==> config.mk <==
export PLATFORM = asap7
export DESIGN_NAME = tanh_lut_sync
export DESIGN_NICKNAME = d
export VERILOG_FILES = /design/src/rtl/act_pkg.sv /design/src/rtl/tanh_rom.sv /design/src/rtl/tanh_lut_sync.sv
export SDC_FILE = /design/constraint.sdc
export NUM_CORES = 1
export LEC_CHECK = 0
export BUFFER_PORTS_ARGS = -buffer_cell BUFx2_ASAP7_75t_R
export CORE_MARGIN = 3
export CORE_UTILIZATION = 51
export CORNER = WC
export DETAILED_ROUTE_END_ITERATION = 6
export GPL_TIMING_DRIVEN = 1
export PLACE_DENSITY = 0.83
export REMOVE_ABC_BUFFERS = 1
export SYNTH_ARGS = -nofsm -noshare
export SYNTH_HDL_FRONTEND = slang
export SYNTH_HIERARCHICAL = 1
export SYNTH_MINIMUM_KEEP_SIZE = 0
export SYNTH_SLANG_ARGS = --single-unit
==> constraint.sdc <==
# times in ps, capacitances in fF
create_clock -name clk -period 330 [get_ports clk]
set_input_delay 33 -clock clk [delete_from_list [all_inputs] [get_ports clk]]
set_output_delay 33 -clock clk [all_outputs]
set_load 0.5 [all_outputs]
==> src/rtl/act_pkg.sv <==
// Fixed-point format shared by the tanh and sigmoid activation LUTs.
package act_pkg;

  localparam int DATA_WIDTH  = 8;
  localparam int FRACT_WIDTH = 5;
  localparam int ONE_Q       = 1 << FRACT_WIDTH;

  typedef logic signed [DATA_WIDTH-1:0] q_t;

endpackage

==> src/rtl/tanh_rom.sv <==
// Combinational tanh table, Q3.5 in and out, contents generated offline and checked in.
module tanh_rom
  import act_pkg::*;
#(
  parameter int AW = 8,
  parameter int DW = 8
) (
  input  logic [AW-1:0] addr,
  output logic [DW-1:0] word
);

  if (DW != DATA_WIDTH || AW > DATA_WIDTH) begin : g_bad_params
    $error("tanh_rom: DW must equal DATA_WIDTH and AW must not exceed DATA_WIDTH");
  end

  // A short address k names the full operand {k, zeros}, so one full-width table serves every AW.
  logic [DATA_WIDTH-1:0] full;
  q_t                    entry;

  always_comb begin
    full                  = '0;
    full[DATA_WIDTH-1 -: AW] = addr;
  end

  always_comb begin
    entry = '0;
    case (full)
      8'h00: entry = 8'h00; 8'h01: entry = 8'h01; 8'h02: entry = 8'h02; 8'h03: entry = 8'h03; 8'h04: entry = 8'h04; 8'h05: entry = 8'h05; 8'h06: entry = 8'h06; 8'h07: entry = 8'h07;
      8'h08: entry = 8'h08; 8'h09: entry = 8'h09; 8'h0A: entry = 8'h0A; 8'h0B: entry = 8'h0B; 8'h0C: entry = 8'h0B; 8'h0D: entry = 8'h0C; 8'h0E: entry = 8'h0D; 8'h0F: entry = 8'h0E;
      8'h10: entry = 8'h0F; 8'h11: entry = 8'h10; 8'h12: entry = 8'h10; 8'h13: entry = 8'h11; 8'h14: entry = 8'h12; 8'h15: entry = 8'h12; 8'h16: entry = 8'h13; 8'h17: entry = 8'h14;
      8'h18: entry = 8'h14; 8'h19: entry = 8'h15; 8'h1A: entry = 8'h15; 8'h1B: entry = 8'h16; 8'h1C: entry = 8'h17; 8'h1D: entry = 8'h17; 8'h1E: entry = 8'h17; 8'h1F: entry = 8'h18;
      8'h20: entry = 8'h18; 8'h21: entry = 8'h19; 8'h22: entry = 8'h19; 8'h23: entry = 8'h1A; 8'h24: entry = 8'h1A; 8'h25: entry = 8'h1A; 8'h26: entry = 8'h1B; 8'h27: entry = 8'h1B;
      8'h28: entry = 8'h1B; 8'h29: entry = 8'h1B; 8'h2A: entry = 8'h1C; 8'h2B: entry = 8'h1C; 8'h2C: entry = 8'h1C; 8'h2D: entry = 8'h1C; 8'h2E: entry = 8'h1D; 8'h2F: entry = 8'h1D;
      8'h30: entry = 8'h1D; 8'h31: entry = 8'h1D; 8'h32: entry = 8'h1D; 8'h33: entry = 8'h1D; 8'h34: entry = 8'h1E; 8'h35: entry = 8'h1E; 8'h36: entry = 8'h1E; 8'h37: entry = 8'h1E;
      8'h38: entry = 8'h1E; 8'h39: entry = 8'h1E; 8'h3A: entry = 8'h1E; 8'h3B: entry = 8'h1E; 8'h3C: entry = 8'h1F; 8'h3D: entry = 8'h1F; 8'h3E: entry = 8'h1F; 8'h3F: entry = 8'h1F;
      8'h40: entry = 8'h1F; 8'h41: entry = 8'h1F; 8'h42: entry = 8'h1F; 8'h43: entry = 8'h1F; 8'h44: entry = 8'h1F; 8'h45: entry = 8'h1F; 8'h46: entry = 8'h1F; 8'h47: entry = 8'h1F;
      8'h48: entry = 8'h1F; 8'h49: entry = 8'h1F; 8'h4A: entry = 8'h1F; 8'h4B: entry = 8'h1F; 8'h4C: entry = 8'h1F; 8'h4D: entry = 8'h1F; 8'h4E: entry = 8'h20; 8'h4F: entry = 8'h20;
      8'h50: entry = 8'h20; 8'h51: entry = 8'h20; 8'h52: entry = 8'h20; 8'h53: entry = 8'h20; 8'h54: entry = 8'h20; 8'h55: entry = 8'h20; 8'h56: entry = 8'h20; 8'h57: entry = 8'h20;
      8'h58: entry = 8'h20; 8'h59: entry = 8'h20; 8'h5A: entry = 8'h20; 8'h5B: entry = 8'h20; 8'h5C: entry = 8'h20; 8'h5D: entry = 8'h20; 8'h5E: entry = 8'h20; 8'h5F: entry = 8'h20;
      8'h60: entry = 8'h20; 8'h61: entry = 8'h20; 8'h62: entry = 8'h20; 8'h63: entry = 8'h20; 8'h64: entry = 8'h20; 8'h65: entry = 8'h20; 8'h66: entry = 8'h20; 8'h67: entry = 8'h20;
      8'h68: entry = 8'h20; 8'h69: entry = 8'h20; 8'h6A: entry = 8'h20; 8'h6B: entry = 8'h20; 8'h6C: entry = 8'h20; 8'h6D: entry = 8'h20; 8'h6E: entry = 8'h20; 8'h6F: entry = 8'h20;
      8'h70: entry = 8'h20; 8'h71: entry = 8'h20; 8'h72: entry = 8'h20; 8'h73: entry = 8'h20; 8'h74: entry = 8'h20; 8'h75: entry = 8'h20; 8'h76: entry = 8'h20; 8'h77: entry = 8'h20;
      8'h78: entry = 8'h20; 8'h79: entry = 8'h20; 8'h7A: entry = 8'h20; 8'h7B: entry = 8'h20; 8'h7C: entry = 8'h20; 8'h7D: entry = 8'h20; 8'h7E: entry = 8'h20; 8'h7F: entry = 8'h20;
      8'h80: entry = 8'hE0; 8'h81: entry = 8'hE0; 8'h82: entry = 8'hE0; 8'h83: entry = 8'hE0; 8'h84: entry = 8'hE0; 8'h85: entry = 8'hE0; 8'h86: entry = 8'hE0; 8'h87: entry = 8'hE0;
      8'h88: entry = 8'hE0; 8'h89: entry = 8'hE0; 8'h8A: entry = 8'hE0; 8'h8B: entry = 8'hE0; 8'h8C: entry = 8'hE0; 8'h8D: entry = 8'hE0; 8'h8E: entry = 8'hE0; 8'h8F: entry = 8'hE0;
      8'h90: entry = 8'hE0; 8'h91: entry = 8'hE0; 8'h92: entry = 8'hE0; 8'h93: entry = 8'hE0; 8'h94: entry = 8'hE0; 8'h95: entry = 8'hE0; 8'h96: entry = 8'hE0; 8'h97: entry = 8'hE0;
      8'h98: entry = 8'hE0; 8'h99: entry = 8'hE0; 8'h9A: entry = 8'hE0; 8'h9B: entry = 8'hE0; 8'h9C: entry = 8'hE0; 8'h9D: entry = 8'hE0; 8'h9E: entry = 8'hE0; 8'h9F: entry = 8'hE0;
      8'hA0: entry = 8'hE0; 8'hA1: entry = 8'hE0; 8'hA2: entry = 8'hE0; 8'hA3: entry = 8'hE0; 8'hA4: entry = 8'hE0; 8'hA5: entry = 8'hE0; 8'hA6: entry = 8'hE0; 8'hA7: entry = 8'hE0;
      8'hA8: entry = 8'hE0; 8'hA9: entry = 8'hE0; 8'hAA: entry = 8'hE0; 8'hAB: entry = 8'hE0; 8'hAC: entry = 8'hE0; 8'hAD: entry = 8'hE0; 8'hAE: entry = 8'hE0; 8'hAF: entry = 8'hE0;
      8'hB0: entry = 8'hE0; 8'hB1: entry = 8'hE0; 8'hB2: entry = 8'hE0; 8'hB3: entry = 8'hE1; 8'hB4: entry = 8'hE1; 8'hB5: entry = 8'hE1; 8'hB6: entry = 8'hE1; 8'hB7: entry = 8'hE1;
      8'hB8: entry = 8'hE1; 8'hB9: entry = 8'hE1; 8'hBA: entry = 8'hE1; 8'hBB: entry = 8'hE1; 8'hBC: entry = 8'hE1; 8'hBD: entry = 8'hE1; 8'hBE: entry = 8'hE1; 8'hBF: entry = 8'hE1;
      8'hC0: entry = 8'hE1; 8'hC1: entry = 8'hE1; 8'hC2: entry = 8'hE1; 8'hC3: entry = 8'hE1; 8'hC4: entry = 8'hE1; 8'hC5: entry = 8'hE2; 8'hC6: entry = 8'hE2; 8'hC7: entry = 8'hE2;
      8'hC8: entry = 8'hE2; 8'hC9: entry = 8'hE2; 8'hCA: entry = 8'hE2; 8'hCB: entry = 8'hE2; 8'hCC: entry = 8'hE2; 8'hCD: entry = 8'hE3; 8'hCE: entry = 8'hE3; 8'hCF: entry = 8'hE3;
      8'hD0: entry = 8'hE3; 8'hD1: entry = 8'hE3; 8'hD2: entry = 8'hE3; 8'hD3: entry = 8'hE4; 8'hD4: entry = 8'hE4; 8'hD5: entry = 8'hE4; 8'hD6: entry = 8'hE4; 8'hD7: entry = 8'hE5;
      8'hD8: entry = 8'hE5; 8'hD9: entry = 8'hE5; 8'hDA: entry = 8'hE5; 8'hDB: entry = 8'hE6; 8'hDC: entry = 8'hE6; 8'hDD: entry = 8'hE6; 8'hDE: entry = 8'hE7; 8'hDF: entry = 8'hE7;
      8'hE0: entry = 8'hE8; 8'hE1: entry = 8'hE8; 8'hE2: entry = 8'hE9; 8'hE3: entry = 8'hE9; 8'hE4: entry = 8'hE9; 8'hE5: entry = 8'hEA; 8'hE6: entry = 8'hEB; 8'hE7: entry = 8'hEB;
      8'hE8: entry = 8'hEC; 8'hE9: entry = 8'hEC; 8'hEA: entry = 8'hED; 8'hEB: entry = 8'hEE; 8'hEC: entry = 8'hEE; 8'hED: entry = 8'hEF; 8'hEE: entry = 8'hF0; 8'hEF: entry = 8'hF0;
      8'hF0: entry = 8'hF1; 8'hF1: entry = 8'hF2; 8'hF2: entry = 8'hF3; 8'hF3: entry = 8'hF4; 8'hF4: entry = 8'hF5; 8'hF5: entry = 8'hF5; 8'hF6: entry = 8'hF6; 8'hF7: entry = 8'hF7;
      8'hF8: entry = 8'hF8; 8'hF9: entry = 8'hF9; 8'hFA: entry = 8'hFA; 8'hFB: entry = 8'hFB; 8'hFC: entry = 8'hFC; 8'hFD: entry = 8'hFD; 8'hFE: entry = 8'hFE; 8'hFF: entry = 8'hFF;
      default: entry = '0;
    endcase
  end

  assign word = entry;

endmodule

==> src/rtl/tanh_lut_sync.sv <==
// Registered tanh activation: top-AW-bit address into the tanh table, one clock of latency.
module tanh_lut_sync #(
  parameter int AW          = 8,
  parameter int DW          = 8,
  parameter int DATA_WIDTH  = act_pkg::DATA_WIDTH,
  parameter int FRACT_WIDTH = act_pkg::FRACT_WIDTH
) (
  input  logic                  clk,
  input  logic                  rst,
  input  logic [DATA_WIDTH-1:0] a,
  output logic [DW-1:0]         y
);

  if (DW != DATA_WIDTH || AW > DATA_WIDTH) begin : g_bad_params
    $error("tanh_lut_sync: DW must equal DATA_WIDTH and AW must not exceed DATA_WIDTH");
  end

  // The checked-in table was generated for one Q format only.
  if (DATA_WIDTH != act_pkg::DATA_WIDTH || FRACT_WIDTH != act_pkg::FRACT_WIDTH) begin : g_bad_format
    $error("tanh_lut_sync: table contents only exist for the act_pkg Q format");
  end

  logic [AW-1:0] addr;
  logic [DW-1:0] word;

  assign addr = a[DATA_WIDTH-1 -: AW];

  tanh_rom #(
    .AW(AW),
    .DW(DW)
  ) u_rom (
    .addr(addr),
    .word(word)
  );

  always_ff @(posedge clk) begin
    if (rst) y <= '0;
    else     y <= word;
  end

endmodule

==> results of run 1 <==
worst paths after layout:
| path | startpoint | to | slack (ps) | cells past startpoint |
|---|---|---|---|---|
| worst max-delay path | a[0] | y[1] | 39 | 8 |
| worst min-delay path | rst | y[6] | 23 | 3 |
area by class of cell:
type,count,area (sq um),share of cell area
multi-input combinational,103,10.2,0.541
timing repair buffer,49,4.07,0.216
sequential,8,2.33,0.124
tap,38,1.11,0.0588
inverter,19,0.919,0.0488
clock buffer,3,0.219,0.0116
power by group:
part / leakage (nW) / switching [mW] / total, mW / internal (mW)
clock: 2.83 / 0.00674 / 0.0139 / 0.00720
sequential: 22.6 / 0.000379 / 0.0247 / 0.0243
combinational: 192 / 0.0171 / 0.0378 / 0.0205
total: 217 / 0.0242 / 0.0765 / 0.0520
worst max-delay path, cell delays in order:
cell	delay, ps
BUFx2	31
AND2x4	33
AND3x1	45
OAI21x1	17
OA211x2	54
OA211x2	49
AO221x1	47
AND2x2	30
stage by stage:
step	hold WS [ps]	setup TNS (ps)	instance area [sq um]	util	total power [mW]
floorplan	42.6	0	13.4	-	0.0465
global placement	82.9	-52.3	18.6	0.679	0.0625
detailed placement	83.5	-84.1	18.6	0.679	0.0632
CTS	22.3	0	18.8	0.687	0.0768
global route	21.9	0	18.8	0.687	0.0793
finish	22.8	0	18.8	0.687	0.0765
routing by layer:
metal	routed length, microns	global-route usage
M7	0	0
M6	0	0
M5	2	0.00573
M4	47	0.0167
M3	166	0.0706
M2	128	0.0667
synthesized netlist by cell type:
cell type / count / area, sq um
OR3x1: 8 / 0.700
INVx3: 1 / 0.0729
INVx4: 1 / 0.0875
AO22x1: 1 / 0.131
OR4x1: 3 / 0.306
OR2x2: 5 / 0.437
AND2x2: 15 / 1.31
BUFx2: 10 / 0.729
DFFHQNx1: 8 / 2.33
INVx1: 16 / 0.700
OA21x2: 11 / 1.12
AO221x1: 5 / 0.729
AO32x1: 5 / 0.583
INVx2: 1 / 0.0583
AOI21x1: 3 / 0.350
OA211x2: 2 / 0.233
OAI21x1: 4 / 0.467
AND3x1: 12 / 1.05
NOR2x1: 9 / 0.787
OA22x2: 1 / 0.146
AOI22x1: 1 / 0.146
AO21x1: 12 / 1.05
BUFx3: 4 / 0.350
AND2x4: 1 / 0.146
OA33x2: 1 / 0.146
NAND2x1: 4 / 0.350
BUFx6f: 2 / 0.292
cell families after synthesis:
kind of cell	Yosys count
flip-flops	8
AND/OR/NAND/NOR	57
AO/OA/AOI/OAI	46
buffers and inverters	35
==> metrics.yaml, run 1 <==
status: "finished, final reports clean"
fin_crit_sh: 0.883
grt_pass1_vias: 1306
dp.cells: 217
rsz0062_at_grt: "false"
vias: 1344
fmax_mhz: 3430
hold_buffers: 0
path_class: "in2reg"
post-place-ws_ps: -19.0
hold_path_class: "in2reg"
clkSlewWorstSetupHoldPaths_ps: 22
setup_ws_ps: 38.6
drcViolationCount: 0
routed_wire_length_per_instance_microns: 1.57
cp_data_required_time_ps: 378
track_usage: 0.0332
power.density_mw_per_mm2: 4060
layout_commonest_cell: "BUFx2"
post_cts_resized: 0
setup_viol: 0
reg.largest.list: "y: 8 flops"
synth.ff_latch_count: 8
netlist_instances: 146
routed_wl_microns: 345
grt_pass1_wl_microns: 575
viasPerCell: 6.11
clock-root-buffer: "BUFx2"
nets: 194
synth-xor-area-share: 0
p_leak_nw: 217
layout-drive-gt1-share: 0.500
ctsLongestPathBuffers: 2
synth_comb_area_leader: "compound AO/OA/AOI/OAI gates"
synthAdderAreaFrac: 0
grt_max_degree: 14
fin_cells: 220
crit_fanout: 5
die_height_microns: 11.4
cp-end-kind: "flop"
synth_warnings: 33
portBuffers: 17
cts.sinks: 8
grt_overflow_total: 0
rows: 19
largest_register_ffs: 8
drt_pass1_iterations: 3
dpl.hpwl_microns: 308
ir_drop_v: 0.00275
slew_headroom: 0.739
post_cts.repair.setup_buffers: 0
die_w_microns: 11.4
synth.distinct_cells: 27
fillers: 142
tightest_slew_ps: 83.5
syn-cell-area_sq_um: 14.8
layout_common_cells: "BUFx2, INVx1, AND2x2"
synth-simple-area-share: 0.344
die_area_sq_um: 130
arrival_ps: 340
fin_crit_ps: 291
core_sq_um: 27.4
slew_viol_final: 0
n_antenna_cell: 0
synth_compound_area_frac: 0.344
routabilityCongestion: 0.500
io_pins: 18
cts_tree: "done"
area_growth_pct: 27.2
cp-start-kind: "input pin"
cts_buffers: 3
ant_nets: 0
cts_max_level: 1
max_cap_viol_count: 0
initialDrtViolationCount: 40
hold_violations: 0
syn_area_per_cell_sq_um: 0.101
initial_utilization: 0.540
top_register: "y"
ys_seq_area_frac: 0.157
(Power assumes the default switching activity.)
==> inputs of run 2 (changes only) <==
Settings changed: RECOVER_POWER set to 50.
==> metrics.yaml, run 2 (synthesized netlist as in run 1, its figures left out) <==
status: "finished, final reports clean"
drcViolationCount: 0
ctsLongestPathBuffers: 2
cts_max_level: 1
portBuffers: 17
ant_nets: 0
die_w_microns: 11.4
cts_buffers: 3
fin_crit_sh: 0.888
routed_wl_microns: 347
grt_pass1_vias: 1306
hold_violations: 0
io_pins: 18
cp-end-kind: "flop"
ir_drop_v: 0.00274
slew_headroom: 0.739
p_leak_nw: 216
area_growth_pct: 26.9
arrival_ps: 341
die_area_sq_um: 130
min_to: "y[7]"
vias: 1358
grt_max_degree: 14
layout-drive-gt1-share: 0.495
layout_commonest_cell: "BUFx2"
routabilityCongestion: 0.500
hold_path_class: "in2reg"
clkSlewWorstSetupHoldPaths_ps: 21
post-route-cell-area_sq_um: 18.8
rsz0062_at_grt: "false"
initial_utilization: 0.540
core_sq_um: 27.4
nets: 194
viasPerCell: 6.17
power.density_mw_per_mm2: 4060
layout_common_cells: "BUFx2, INVx1, AND2x2"
routed_wire_length_per_instance_microns: 1.58
die_height_microns: 11.4
final_util: 0.685
path_class: "in2reg"
dpl.hpwl_microns: 308
grt_pass1_wl_microns: 575
cts.sinks: 8
initialDrtViolationCount: 35
hold_buffers: 0
cts_tree: "done"
hp-start: "a[7]"
fin_crit_ps: 293
slew_viol_final: 0
n_antenna_cell: 0
cp_data_required_time_ps: 378
cp-start-kind: "input pin"
drt_pass1_iterations: 3
place_area_sq_um: 18.6
largest_register_ffs: 8
clock-root-buffer: "BUFx2"
timing.hold.ws_ps: 26.6
post_cts_resized: 0
fillers: 141
fmax_mhz: 3410
crit_fanout: 5
top_register: "y"
rows: 19
track_usage: 0.0332
setup_viol: 0
tightest_slew_ps: 83.5
max_cap_viol_count: 0
grt_overflow_total: 0
post_cts.repair.setup_buffers: 0
reg.largest.list: "y: 8 flops"
min_path_cells: 2
run 2: area by class of cell:
type,count,area (sq um),share of cell area
Clock buffer,3,0.219,0.0116
Inverter,19,0.875,0.0465
Multi-Input combinational cell,103,10.2,0.542
Sequential cell,8,2.33,0.124
Tap cell,38,1.11,0.0590
Timing Repair Buffer,49,4.07,0.216
run 2: critical path, cell delays in order:
cell	delay [ps]
BUFx2	31
AND2x4	33
AND3x1	45
OAI21x1	17
OA211x2	54
OA211x2	49
AO221x1	47
AND2x2	30
run 2: routing by layer:
metal / vias to the layer above / track usage / wire length (microns)
M1: 575 / - / -
M2: 692 / 0.0667 / 127
M3: 85 / 0.0706 / 167
M4: 6 / 0.0167 / 49
M5: 0 / 0.00573 / 3
M6: 0 / 0 / 0
M7: - / 0 / 0
run 2: worst max-delay path by stage:
stage	slack [ps]	end	cells after the start	start
2_1_floorplan	29	y[1]	7	a[1]
6_report	37	y[1]	8	a[0]
4_1_cts	40	y[1]	8	a[0]
3_3_place_gp	-13	y[1]	8	a[0]
3_5_place_dp	-19	y[3]	8	a[1]
5_1_grt	34	y[1]	8	a[0]
run 2: power breakdown:
group          switching [mW]  total, mW  leakage [nW]  internal [mW]
Combinational          0.0171     0.0378           191         0.0205
Clock                 0.00666     0.0139          2.83        0.00719
Sequential           0.000380     0.0247          22.6         0.0243
run 2: per-stage QoR:
stage               TNS (ps)  power, mW  std cells  setup slack, ps
CTS                        0     0.0768        220             39.7
floorplan                  0     0.0465        130             28.9
finish                     0     0.0763        220             37.0
global route               0     0.0792        220             33.6
detailed placement     -84.1     0.0632        217            -19.0
global placement       -52.3     0.0625        217            -13.1
==> inputs of run 3 (changes only) <==
Clock period 330 ps to 239 ps, I/O delays scaled along.
==> metrics.yaml, run 3 (synthesized netlist as in run 1, its figures left out) <==
crit_path_top_delay_cell: "AO221x1"
fmax_mhz: 3960
m3_usage: 0.0768
io_pins: 18
cp-start-kind: "input pin"
largest_register_ffs: 8
p_leak_nw: 271
layout_common_cells: "BUFx2, AND2x2, INVx1"
fin_crit_sh: 1.06
pwr-share-clk: 0.168
top_register: "y"
cp_data_required_time_ps: 288
cp-end-kind: "flop"
drcViolationCount: 0
die_area_sq_um: 130
area_growth_pct: 43.6
grt_overflow_total: 0
portBuffers: 17
p_int_uw: 79.2
timing.hold.ws_ps: 7.54
die_w_microns: 11.4
setup_ws_ps: -13.8
use_m2: 0.0678
fin_crit_ps: 253
grt_max_degree: 13
routabilityCongestion: 0.509
grt_use_m4: 0.0167
drt_pass1_iterations: 3
initial_utilization: 0.540
layout-drive-gt1-share: 0.547
status: "complete, but fails checks"
fin_cells: 230
setup_tns_ps: -59.6
die_height_microns: 11.4
critical_path.max_stage_delay_ps: 45
nets: 204
vias: 1447
power.density_mw_per_mm2: 5420
pwr-share-seq: 0.296
violations: "negative setup slack"
place_area_sq_um: 19.0
initialDrtViolationCount: 35
cts.sinks: 8
slew_headroom: 0.848
tightest_slew_ps: 48.6
crit_fanout: 5
busiest_layer: "M3"
hold_violations: 0
viasPerCell: 6.29
ir_drop_v: 0.00364
slew_viol_final: 0
rows: 19
share_comb_of_total_power: 0.536
cp_cell_sequence: "BUFx12f > AND2x2 > OR2x2 > AO21x1 > AO221x1 > OA21x2 > AO221x1 > AND2x2"
rsz0062_at_grt: "true"
switchingPower_uw: 35.8
cts_tree: "done"
reg.largest.list: "y: 8 flops"
path_class: "in2reg"
clkSlewWorstSetupHoldPaths_ps: 21
ctsLongestPathBuffers: 2
cp_top_family: "compound AO/OA/AOI/OAI gates"
dp.cells: 222
grt_pass1_wl_microns: 616
clock-root-buffer: "BUFx2"
dpl.hpwl_microns: 297
layout_commonest_cell: "BUFx2"
routed_wl_microns: 389
ant_nets: 0
critPathBufInv: 1
fillers: 145
cts_max_level: 1
hold_path_class: "in2reg"
finalPower_uw: 115
max_cap_viol_count: 0
grt_pass1_vias: 1384
track_usage: 0.0364
routed_wire_length_per_instance_microns: 1.69
n_antenna_cell: 0
setup_viol: 5
arrival_ps: 302
cts_buffers: 3
post-route-cell-area_sq_um: 21.3
core_sq_um: 27.4
swShare: 0.311
==> run 3: changes by cell type in the layout (fill, tap and decap cells not counted), sizes merged <==
| cell | before | now |
|---|---|---|
| BUF | 52 | 62 |
==> run 3: final timing paths <==
path / start / to / slack (ps) / depth (start not counted)
worst max-delay path: a[3] / y[0] / -14 / 8
worst min-delay path: a[7] / y[7] / 8 / 2
==> run 3: stage by stage <==
step           setup slack (ps)   util
2_1_floorplan             -53.0      -
3_3_place_gp              -97.4  0.692
3_5_place_dp               -104  0.692
4_1_cts                   -19.6  0.758
5_1_grt                   -18.0  0.776
6_report                  -13.8  0.776
==> run 3: power by group through the flow <==
stage	logic [mW]	clock network [mW]	registers, mW
6_report	0.0618	0.0194	0.0341
5_1_grt	0.0643	0.0208	0.0342
4_1_cts	0.0593	0.0200	0.0341
3_5_place_dp	0.0530	0	0.0350
3_3_place_gp	0.0521	0	0.0349
2_1_floorplan	0.0293	0	0.0349
==> run 3: cell type report <==
type / count / area [sq um] / area share
tap: 38 / 1.11 / 0.0521
clock buffer: 3 / 0.219 / 0.0103
timing repair buffer: 59 / 6.27 / 0.295
inverter: 19 / 0.977 / 0.0459
multi-input combinational: 103 / 10.4 / 0.487
sequential: 8 / 2.33 / 0.110
==> run 3: repair_timing <==
action,4_1_cts,5_1_grt
setup buffers,4,1
cloned,0,0
resized for setup,36,9
setup endpoints to repair,5,6
pin swaps,11,9
hold buffers,0,0
==> run 3: routing by layer <==
layer | vias to the layer above | wire length [microns] | share of wire
M1 | 595 | - | -
M2 | 748 | 134 | 0.34
M3 | 93 | 192 | 0.49
M4 | 11 | 48 | 0.12
M5 | 0 | 14 | 0.036
M6 | 0 | 0 | 0
M7 | - | 0 | 0
